**src/rtl/cpu_muldiv_if.sv**
```systemverilog
`default_nettype none
// ============================================================================
// Module   : cpu_muldiv_if
// Brief    : Issue/result bundle between the execute stage and the
//            multiply/divide unit.
// Revision : 1.0 - initial release
// ============================================================================
interface cpu_muldiv_if #(
    parameter int WIDTH = 32
);
    logic             start_i;
    logic [2:0]       op_i;
    logic [WIDTH-1:0] rs_i;
    logic [WIDTH-1:0] rt_i;
    logic             read_hilo_i;
    logic             abort_i;
    logic [WIDTH-1:0] hi_o;
    logic [WIDTH-1:0] lo_o;
    logic             busy_o;
    logic             stall_o;
    logic             done_o;

    modport master (
        output start_i, op_i, rs_i, rt_i, read_hilo_i, abort_i,
        input  hi_o, lo_o, busy_o, stall_o, done_o
    );

    modport slave (
        input  start_i, op_i, rs_i, rt_i, read_hilo_i, abort_i,
        output hi_o, lo_o, busy_o, stall_o, done_o
    );
endinterface
`default_nettype wire

```
**src/rtl/cpu_muldiv_unit.sv**
```systemverilog
`default_nettype none
// ============================================================================
// Module   : cpu_muldiv_unit
// Brief    : Multi-cycle multiply / radix-2 restoring divide unit owning the
//            HI/LO pair. Define CPU_MULDIV_MADD_EN to enable MADD/MSUB.
// Revision : 1.0 - initial release
// ============================================================================
module cpu_muldiv_unit #(
    parameter int WIDTH        = 32,
    parameter int MULT_LATENCY = 2
) (
    input  wire logic   clk,
    input  wire logic   reset,
    cpu_muldiv_if.slave bus
);
    localparam logic [2:0] c_OP_MULT  = 3'd0;
    localparam logic [2:0] c_OP_MULTU = 3'd1;
    localparam logic [2:0] c_OP_DIV   = 3'd2;
    localparam logic [2:0] c_OP_DIVU  = 3'd3;
    localparam logic [2:0] c_OP_MTHI  = 3'd4;
    localparam logic [2:0] c_OP_MTLO  = 3'd5;
    localparam logic [2:0] c_OP_MADD  = 3'd6;
    localparam logic [2:0] c_OP_MSUB  = 3'd7;
    localparam int         c_CNT_W    = $clog2(WIDTH + MULT_LATENCY + 1);

    typedef enum logic [1:0] {
        S_IDLE = 2'd0,
        S_MUL  = 2'd1,
        S_DIV  = 2'd2,
        S_FIX  = 2'd3
    } state_t;

    state_t r_state;
    state_t w_next;

    logic [WIDTH-1:0]   r_hi;
    logic [WIDTH-1:0]   r_lo;
    logic [WIDTH-1:0]   r_a;
    logic [WIDTH-1:0]   r_b;
    logic [WIDTH-1:0]   r_rem;
    logic [WIDTH-1:0]   r_quo;
    logic [WIDTH-1:0]   r_div;
    logic [2:0]         r_op;
    logic [c_CNT_W-1:0] r_cnt;
    logic               r_done;

    logic w_accept;
    logic w_is_mul;
    logic w_is_div;
    logic w_mul_wb;
    logic w_div_wb;

    // ------------------------------------------------------------------
    // Issue decode
    // ------------------------------------------------------------------
    assign w_accept = (r_state == S_IDLE) && bus.start_i && !bus.abort_i;

    always_comb begin
        w_is_mul = 1'b0;
        w_is_div = 1'b0;
        case (bus.op_i)
            c_OP_MULT, c_OP_MULTU: w_is_mul = 1'b1;
            c_OP_DIV,  c_OP_DIVU:  w_is_div = 1'b1;
            c_OP_MADD, c_OP_MSUB:
`ifdef CPU_MULDIV_MADD_EN
                w_is_mul = 1'b1;
`else
                w_is_mul = 1'b0;
`endif
            default: w_is_mul = 1'b0;
        endcase
    end

    // Divider works on magnitudes; signs are restored in FIX from r_a/r_b.
    logic             w_sdiv_in;
    logic [WIDTH-1:0] w_rs_mag;
    logic [WIDTH-1:0] w_rt_mag;

    assign w_sdiv_in = (bus.op_i == c_OP_DIV);
    assign w_rs_mag  = (w_sdiv_in && bus.rs_i[WIDTH-1]) ? -bus.rs_i : bus.rs_i;
    assign w_rt_mag  = (w_sdiv_in && bus.rt_i[WIDTH-1]) ? -bus.rt_i : bus.rt_i;

    // ------------------------------------------------------------------
    // Multiplier (full 2*WIDTH product of sign- or zero-extended operands)
    // ------------------------------------------------------------------
    logic               w_mul_sgn;
    logic [2*WIDTH-1:0] w_ext_a;
    logic [2*WIDTH-1:0] w_ext_b;
    logic [2*WIDTH-1:0] w_prod;
    logic [2*WIDTH-1:0] w_mul_res;

    assign w_mul_sgn = (r_op != c_OP_MULTU);
    assign w_ext_a   = {{WIDTH{w_mul_sgn & r_a[WIDTH-1]}}, r_a};
    assign w_ext_b   = {{WIDTH{w_mul_sgn & r_b[WIDTH-1]}}, r_b};
    assign w_prod    = w_ext_a * w_ext_b;

`ifdef CPU_MULDIV_MADD_EN
    always_comb begin
        w_mul_res = w_prod;
        if (r_op == c_OP_MADD)
            w_mul_res = {r_hi, r_lo} + w_prod;
        else if (r_op == c_OP_MSUB)
            w_mul_res = {r_hi, r_lo} - w_prod;
    end
`else
    assign w_mul_res = w_prod;
`endif

    // ------------------------------------------------------------------
    // Restoring divide step and final sign correction
    // ------------------------------------------------------------------
    logic [WIDTH:0]   w_shift;
    logic             w_ge;
    logic [WIDTH-1:0] w_sub;
    logic             w_sdiv;
    logic             w_q_neg;
    logic             w_r_neg;
    logic [WIDTH-1:0] w_div_lo;
    logic [WIDTH-1:0] w_div_hi;

    assign w_shift = {r_rem, r_quo[WIDTH-1]};
    assign w_ge    = (w_shift >= {1'b0, r_div});
    assign w_sub   = w_shift[WIDTH-1:0] - r_div;

    assign w_sdiv  = (r_op == c_OP_DIV);
    assign w_q_neg = w_sdiv && (r_a[WIDTH-1] ^ r_b[WIDTH-1]);
    assign w_r_neg = w_sdiv && r_a[WIDTH-1];

    always_comb begin
        w_div_lo = w_q_neg ? -r_quo : r_quo;
        w_div_hi = w_r_neg ? -r_rem : r_rem;
        if (r_b == '0) begin
            w_div_lo = '1;
            w_div_hi = r_a;
        end
    end

    // ------------------------------------------------------------------
    // Control FSM
    // ------------------------------------------------------------------
    always_ff @(posedge clk or posedge reset) begin
        if (reset)
            r_state <= S_IDLE;
        else
            r_state <= w_next;
    end

    always_comb begin
        w_next   = r_state;
        w_mul_wb = 1'b0;
        w_div_wb = 1'b0;
        case (r_state)
            S_IDLE: begin
                if (w_accept && w_is_mul)
                    w_next = S_MUL;
                else if (w_accept && w_is_div)
                    w_next = S_DIV;
            end
            S_MUL: begin
                if (bus.abort_i) begin
                    w_next = S_IDLE;
                end else if (r_cnt == '0) begin
                    w_next   = S_IDLE;
                    w_mul_wb = 1'b1;
                end
            end
            S_DIV: begin
                if (bus.abort_i)
                    w_next = S_IDLE;
                else if (r_cnt == '0)
                    w_next = S_FIX;
            end
            S_FIX: begin
                w_next   = S_IDLE;
                w_div_wb = !bus.abort_i;
            end
            default: w_next = S_IDLE;
        endcase
    end

    // ------------------------------------------------------------------
    // Datapath registers
    // ------------------------------------------------------------------
    always_ff @(posedge clk or posedge reset) begin
        if (reset) begin
            r_hi   <= '0;
            r_lo   <= '0;
            r_a    <= '0;
            r_b    <= '0;
            r_rem  <= '0;
            r_quo  <= '0;
            r_div  <= '0;
            r_op   <= '0;
            r_cnt  <= '0;
            r_done <= 1'b0;
        end else begin
            r_done <= w_mul_wb | w_div_wb;
            case (r_state)
                S_IDLE: begin
                    if (w_accept) begin
                        r_op  <= bus.op_i;
                        r_a   <= bus.rs_i;
                        r_b   <= bus.rt_i;
                        r_rem <= '0;
                        r_quo <= w_rs_mag;
                        r_div <= w_rt_mag;
                        r_cnt <= w_is_div ? c_CNT_W'(WIDTH - 1) : c_CNT_W'(MULT_LATENCY - 1);
                        if (bus.op_i == c_OP_MTHI)
                            r_hi <= bus.rs_i;
                        if (bus.op_i == c_OP_MTLO)
                            r_lo <= bus.rs_i;
                    end
                end
                S_MUL: begin
                    r_cnt <= r_cnt - c_CNT_W'(1);
                    if (w_mul_wb)
                        {r_hi, r_lo} <= w_mul_res;
                end
                S_DIV: begin
                    r_cnt <= r_cnt - c_CNT_W'(1);
                    r_rem <= w_ge ? w_sub : w_shift[WIDTH-1:0];
                    r_quo <= {r_quo[WIDTH-2:0], w_ge};
                end
                S_FIX: begin
                    if (w_div_wb) begin
                        r_hi <= w_div_hi;
                        r_lo <= w_div_lo;
                    end
                end
                default: r_cnt <= '0;
            endcase
        end
    end

    assign bus.hi_o    = r_hi;
    assign bus.lo_o    = r_lo;
    assign bus.busy_o  = (r_state != S_IDLE);
    assign bus.stall_o = bus.busy_o & (bus.start_i | bus.read_hilo_i);
    assign bus.done_o  = r_done;
endmodule
`default_nettype wire

```
**src/flat_wrapper.sv**
```systemverilog
// flat-port wrapper written by rule: the top's interface ports become plain ports
module cpu_muldiv_unit_flat 
#(
    parameter int WIDTH        = 32,
    parameter int MULT_LATENCY = 2
)
  (clk, reset, bus_start_i, bus_op_i, bus_rs_i, bus_rt_i, bus_read_hilo_i, bus_abort_i, bus_hi_o, bus_lo_o, bus_busy_o, bus_stall_o, bus_done_o);
  cpu_muldiv_if #(.WIDTH(WIDTH)) bus_i ();
  input  wire logic clk;
  input  wire logic reset;
  input wire logic [$bits(bus_i.start_i)-1:0] bus_start_i;
  input wire logic [$bits(bus_i.op_i)-1:0] bus_op_i;
  input wire logic [$bits(bus_i.rs_i)-1:0] bus_rs_i;
  input wire logic [$bits(bus_i.rt_i)-1:0] bus_rt_i;
  input wire logic [$bits(bus_i.read_hilo_i)-1:0] bus_read_hilo_i;
  input wire logic [$bits(bus_i.abort_i)-1:0] bus_abort_i;
  output wire logic [$bits(bus_i.hi_o)-1:0] bus_hi_o;
  output wire logic [$bits(bus_i.lo_o)-1:0] bus_lo_o;
  output wire logic [$bits(bus_i.busy_o)-1:0] bus_busy_o;
  output wire logic [$bits(bus_i.stall_o)-1:0] bus_stall_o;
  output wire logic [$bits(bus_i.done_o)-1:0] bus_done_o;
  assign bus_i.start_i = bus_start_i;
  assign bus_i.op_i = bus_op_i;
  assign bus_i.rs_i = bus_rs_i;
  assign bus_i.rt_i = bus_rt_i;
  assign bus_i.read_hilo_i = bus_read_hilo_i;
  assign bus_i.abort_i = bus_abort_i;
  assign bus_hi_o = bus_i.hi_o;
  assign bus_lo_o = bus_i.lo_o;
  assign bus_busy_o = bus_i.busy_o;
  assign bus_stall_o = bus_i.stall_o;
  assign bus_done_o = bus_i.done_o;
  cpu_muldiv_unit #(.WIDTH(WIDTH), .MULT_LATENCY(MULT_LATENCY)) u_core (.clk(clk), .reset(reset), .bus(bus_i));
endmodule
```
**config.mk**
```make
export PLATFORM = asap7
export DESIGN_NAME = cpu_muldiv_unit_flat
export DESIGN_NICKNAME = d
export VERILOG_FILES = /design/src/rtl/cpu_muldiv_if.sv /design/src/rtl/cpu_muldiv_unit.sv /design/src/flat_wrapper.sv
export SDC_FILE = /design/constraint.sdc
export NUM_CORES = 2
export LEC_CHECK = 0
export ABC_CLOCK_PERIOD_IN_PS = 2250
export BUFFER_PORTS_ARGS = -buffer_cell BUFx2_ASAP7_75t_R
export CORE_MARGIN = 3
export CORE_UTILIZATION = 65
export CORNER = WC
export CTS_CLUSTER_SIZE = 30
export DETAILED_ROUTE_END_ITERATION = 8
export GPL_ROUTABILITY_DRIVEN = 0
export GPL_TIMING_DRIVEN = 0
export MAX_ROUTING_LAYER = M5
export PLACE_DENSITY = 0.85
export REMOVE_ABC_BUFFERS = 1
export SYNTH_ARGS = -nofsm -noshare
export SYNTH_HDL_FRONTEND = slang
export SYNTH_SLANG_ARGS = --single-unit
export TNS_END_PERCENT = 100
```
**constraint.sdc**
```tcl
# times in ps, capacitances in fF
create_clock -name clk -period 2250 [get_ports clk]
set_clock_uncertainty 20 [all_clocks]
set_input_delay 225 -clock clk [delete_from_list [all_inputs] [get_ports clk]]
set_output_delay 225 -clock clk [all_outputs]
set_load 3 [all_outputs]
```
## Word-level counts from Yosys, hierarchy flattened

Index checks and enable logic that the tools add are counted.

| operators by class | value |
|---|---|
| $lt $le $gt $ge | 1 |
| eq/ne operators | 18 |
| reduce and logical (&&, ||, !) cells | 26 |
| multipliers | 1 |
| $add $sub $neg | 6 |
| mux-type cells | 37 |
| bitwise operators | 6 |

Operators by type and width:

| operator | count |
|---|---|
| two-way mux 32 bit | 17 |
| one-hot mux 32 bit (3 select lines) | 2 |
| negator 32 bit | 4 |
| one-hot mux 32 bit (2 select lines) | 2 |
| multiplier 33 x 33 -> 64 bit | 1 |
| greater-or-equal comparator 33 x 32 -> 1 bit | 1 |
| zero test 32 bit | 1 |
| subtractor 32 bit | 1 |
| two-way mux 2 bit | 6 |
| one-hot mux 6 bit (2 select lines) | 1 |
| AND reduction 5 bit | 2 |
| equality test 3 x 2 -> 1 bit (second input constant) | 3 |
| logical AND 1 bit | 8 |
| one-hot mux 2 bit (4 select lines) | 1 |
| equality test 3 bit (second input constant) | 2 |
| zero test 6 bit | 1 |
| two-way mux 1 bit | 6 |
| two-way mux 6 bit | 1 |
| != test 2 x 1 -> 1 bit (second input constant) | 3 |
| != test 3 x 2 -> 1 bit (second input constant) | 2 |
| AND reduction 2 bit | 3 |
| nonzero test 2 bit | 3 |
| OR reduction 2 bit | 3 |
| subtractor 6 x 1 -> 6 bit (second input constant) | 1 |
| other kinds (15) | 20 |

| word-level totals | value |
|---|---|
| bits of input ports | 72 |
| word-level logic and storage cells | 106 |
| flip-flop bits (word level) | 236 |
| output and inout port bits | 67 |

## Logic depth before layout (Yosys ltp)

| depth | value |
|---|---|
| depth in word-level cells | 7 |
| depth in mapped cells | 41 |
| mapped depth without buffers | 37 |

## Worst setup path before layout

No wires, ideal clock.

| timing | value |
|---|---|
| path kind | flip-flop to flip-flop |
| start | register u_core.r_a[2] |
| end | register u_core.r_hi[30], in the netlist u_core.bus.hi_o[30] |
| arrival | 1970.4 ps |
| path buffers | 4 |
| cell stages (with the launch flop) | 38 |
| clock period less this slack | 2028.6 ps |
| required time | 2191.9 ps |
| path slack | 221.4 ps |
| cell sequence | DFFASRHQNx1 > BUFx2 > BUFx2 > BUFx2 > BUFx2 > NOR2x1 > FAx1 > FAx1 > FAx1 > OR3x1 > AND2x2 > XOR2x2 > FAx1 > INVx1 > FAx1 > INVx1 > FAx1 > MAJx2 > [2 not listed] > FAx1 > MAJx2 > MAJx2 > OA21x2 > OA31x2 > OA31x2 > OA21x2 > OA21x2 > OA21x2 > OA21x2 > OA21x2 > OAI21x1 > AO21x1 > AO21x1 > AOI21x1 > OA21x2 > OA211x2 > AOI211x1 |

| between the ends | value |
|---|---|
| word-level cells in the longest chain between the ends | 3 |

RTL lines:

| what | line | source |
|---|---|---|
| from (decl) | cpu_muldiv_unit.sv:38 | `logic [WIDTH-1:0] r_a;` |
| from (signal assigned) | cpu_muldiv_unit.sv:202 | `r_a <= bus.rs_i;` |
| multiplier 33 x 33 -> 64 bit | cpu_muldiv_unit.sv:95 | `assign w_prod = w_ext_a * w_ext_b;` |
| two-way mux 32 bit | cpu_muldiv_unit.sv:216 | `if (w_mul_wb)` |
| one-hot mux 32 bit (3 select lines) | cpu_muldiv_unit.sv:198 | `case (r_state)` |
| to (signal assigned) | cpu_muldiv_unit.sv:209 | `r_hi <= bus.rs_i;` |
| to (signal assigned) | cpu_muldiv_unit.sv:217 | `{r_hi, r_lo} <= w_mul_res;` |
| to (signal assigned) | cpu_muldiv_unit.sv:226 | `r_hi <= w_div_hi;` |
| to (decl) | cpu_muldiv_unit.sv:36 | `logic [WIDTH-1:0] r_hi;` |

Every way passes these cells. The select of a mux whose other input is x is not followed.
A chain may end at the register's enable or synchronous reset.

## Worst setup path in the final report

| timing | value |
|---|---|
| start | register u_core.r_b[12] |
| end | register u_core.r_hi[29], in the netlist u_core.bus.hi_o[29] |

| between the ends | value |
|---|---|
| word-level cells in the longest chain between the ends | 4 |
| elaborated cells on any way between the ends | 6 |
| those cells by class | mul (1); mux (4); reduce/logical (1) |

RTL lines:

| what | line | source |
|---|---|---|
| from (decl) | cpu_muldiv_unit.sv:39 | `logic [WIDTH-1:0] r_b;` |
| from (signal assigned) | cpu_muldiv_unit.sv:203 | `r_b <= bus.rt_i;` |
| parallel branches: the longest is 3 deep, another holds multiplier 33 x 33 -> 64 bit | -- |  |
| one-hot mux 32 bit (3 select lines) (*) | cpu_muldiv_unit.sv:198 |  |

Mark *: on every way between the ends. The select of a mux whose other input is x is not followed.

==> results.ini <==
[worst_setup_path]
max_stage_delay_ps=171
worstSetupEndpointType=register
worst-path-max-fanout=8
slowest_stage=FAx1
crit_top_cell=FAx1
cp-startpoint=u_core.r_b[12]
crit_arrival_ps=2155
r2r_start=u_core.r_b[12]
critPathLaunchType=register
rr_worst_depth=38
reg2reg_to=u_core.bus.hi_o[29]
crit_type=reg -> reg
regToRegSetupSlack_ps=168
crit_required_ps=2323

[route]
first_pass_iters=8
detail_route.iter0.violations=1623
vias=57900
drc=0
totalWireLength_um=19400
via_per_inst=7.46
detail_route.wl_per_cell_um=2.49
postRouteAntennaNets=0

[grt]
track_usage=0.183
grt_pass1_wl_um=30400
grt_pass1_vias=56400
grt_overflow=0
grt_max_degree=40

[run]
max_cap_viol_count=0

[floorplan]
io_pins=139
core-area_mm2=0.00119
rows=127
dieWidth_um=40.6
die_area_mm2=0.00165
die_y_um=40.6
start_util=0.657

[outcome]
status=completed

[synthesis]
syn_area_per_cell_um2=0.111
yosysSeqAreaShare=0.114
ys_warn_count=1
synth_cell_type_count=40
async_reset_ff_frac=1.00
ys.flop_type=DFFASRHQNx1
syn_inst=7029
synth_area_um2=780
ys_ff_latch=235

[clock_tree]
postCtsHoldBufs=0
cts_buffer_depth=3
cts_root_buf=BUFx8
htreeDepth=1
clk_pin_slew_ps=25
clock_latency_ps=125
cts_inserted_buffers=15
cts_tree=done
clock_sinks=235
post-cts-setup-buffers=0
post_cts_resized=0

[final_layout]
antenna_cells=0
nets=8530
syn_to_final_growth_pct=9.08
layout-drive-gt1-share=0.271
num-fill-cells=4857

[timing]
slew_headroom=0.0569
hold_violations=0
timing.hold.ws_ps=65.4
setup_violations=0
tightest_slew_ps=302
rsz0062_at_grt=no
fmax_ghz=0.480
maxSlewViolCount=0
min_period_ps=2082
finalCritPeriodShare=0.925
tns_ps=0

[hold_path]
holdCritPathClass=reg -> reg
worstHoldEndpoint=u_core.bus.hi_o[31]
hp-start=u_core.bus.hi_o[31]
whs_path_depth=1

[placement]
dp_hpwl_um=17200
portBuffers=138

[registers in the layout (all words and copies together), names as in the netlist, 2 cells and up]
register,count
u_core.r_b,31
u_core.bus.lo_o,32
u_core.r_div,32
u_core.r_cnt,6
u_core.r_a,32
u_core.r_state,2
u_core.r_quo,32
u_core.r_op,3
u_core.r_rem,32
u_core.bus.hi_o,32
[metrics by stage]
step                       util  instance area (µm²)  instances  worst slack, ps
final                     0.717                  851       7760              168
after CTS                 0.717                  851       7760              181
after global placement    0.656                  779       7299             -327
after detailed placement  0.712                  845       7734              188
after global routing      0.717                  851       7760             99.0
after floorplan               -                  760       6843              145
[placed cells by master, fill, tap and decap left out, types with 19 or more instances in the layout]
cell and n:
AO21x1 165, BUFx6f 414, XOR2x2 195, AO222x2 20, AND2x2 146, MAJx2 137, BUFx2 141, OA21x2 268
XNOR2x2 394, OR2x2 180, INVx1 1960, OR3x1 159, TIEHIx1 235, OA211x2 22, OAI22x1 32, DFFASRHQNx1 235
NOR2x1 1054, BUFx16f 19, AO221x1 34, OAI21x1 59, OA22x2 36, NAND2x1 231, AOI21x1 39, AND3x1 104
FAx1 1025
[Yosys cell counts (all sizes together) (159+ instances only)]
master,instances,area share
AO21,167,0.019
BUF,420,0.039
DFFASRHQN,235,0.11
FA,1025,0.27
INV,1965,0.11
NAND2,231,0.026
NOR2,1054,0.12
OA21,268,0.035
OR2,180,0.020
OR3,159,0.018
XNOR2,394,0.081
XOR2,195,0.040
[routing by layer]
layer,vias up,track usage,routed length (µm)
M3,5968,0.316,10400
M1,18800,-,-
M4,510,0.0350,3480
M6,0,-,0
M7,-,-,0
M2,32600,0.300,4780
M5,0,0.0293,746
[cell families after synthesis]
group,count (synthesis),synth area share
buffers and inverters,2385,0.149
AND/OR/NAND/NOR,1928,0.218
adder cells (fa/ha/maj),1162,0.291
AO/OA/AOI/OAI,729,0.106
XOR/XNOR,589,0.121
flip-flops,235,0.114
other,1,0.0000561
[worst max-delay path by stage]
stage / endpoint / slack [ps] / cells past startpoint
2_1_floorplan: u_core.bus.hi_o[30] / 145 / 37
3_3_place_gp: u_core.bus.hi_o[29] / -327 / 24
3_5_place_dp: u_core.bus.hi_o[29] / 188 / 38
4_1_cts: u_core.bus.hi_o[29] / 181 / 38
5_1_grt: u_core.bus.hi_o[29] / 99 / 38
6_report: u_core.bus.hi_o[29] / 168 / 38
[area by class of cell]
| type | count | area [µm²] | area share |
|---|---|---|---|
| Multi-Input combinational cell | 4408 | 574 | 0.675 |
| Sequential cell | 235 | 89.1 | 0.105 |
| Inverter | 1965 | 86.1 | 0.101 |
| Timing Repair Buffer | 573 | 76.1 | 0.0895 |
| Tie cell | 235 | 10.3 | 0.0121 |
| Tap cell | 318 | 9.27 | 0.0109 |
| Clock buffer | 22 | 5.32 | 0.00626 |
| Clock inverter | 4 | 0.365 | 0.000428 |
[worst max-delay path: cells and delay by family, from the launching register on]
| family | cells | cell delay [ps] |
|---|---|---|
| compound gates | 9 | 388 |
| xor+xnor | 1 | 43 |
| buf+inv | 12 | 422 |
| flops | 1 | 136 |
| simple gates | 3 | 146 |
| fa+ha+maj | 13 | 878 |
Power is left out: the tool's default activity adds up to more than one toggle a clock period on the data nets, which glitch-free logic cannot reach.
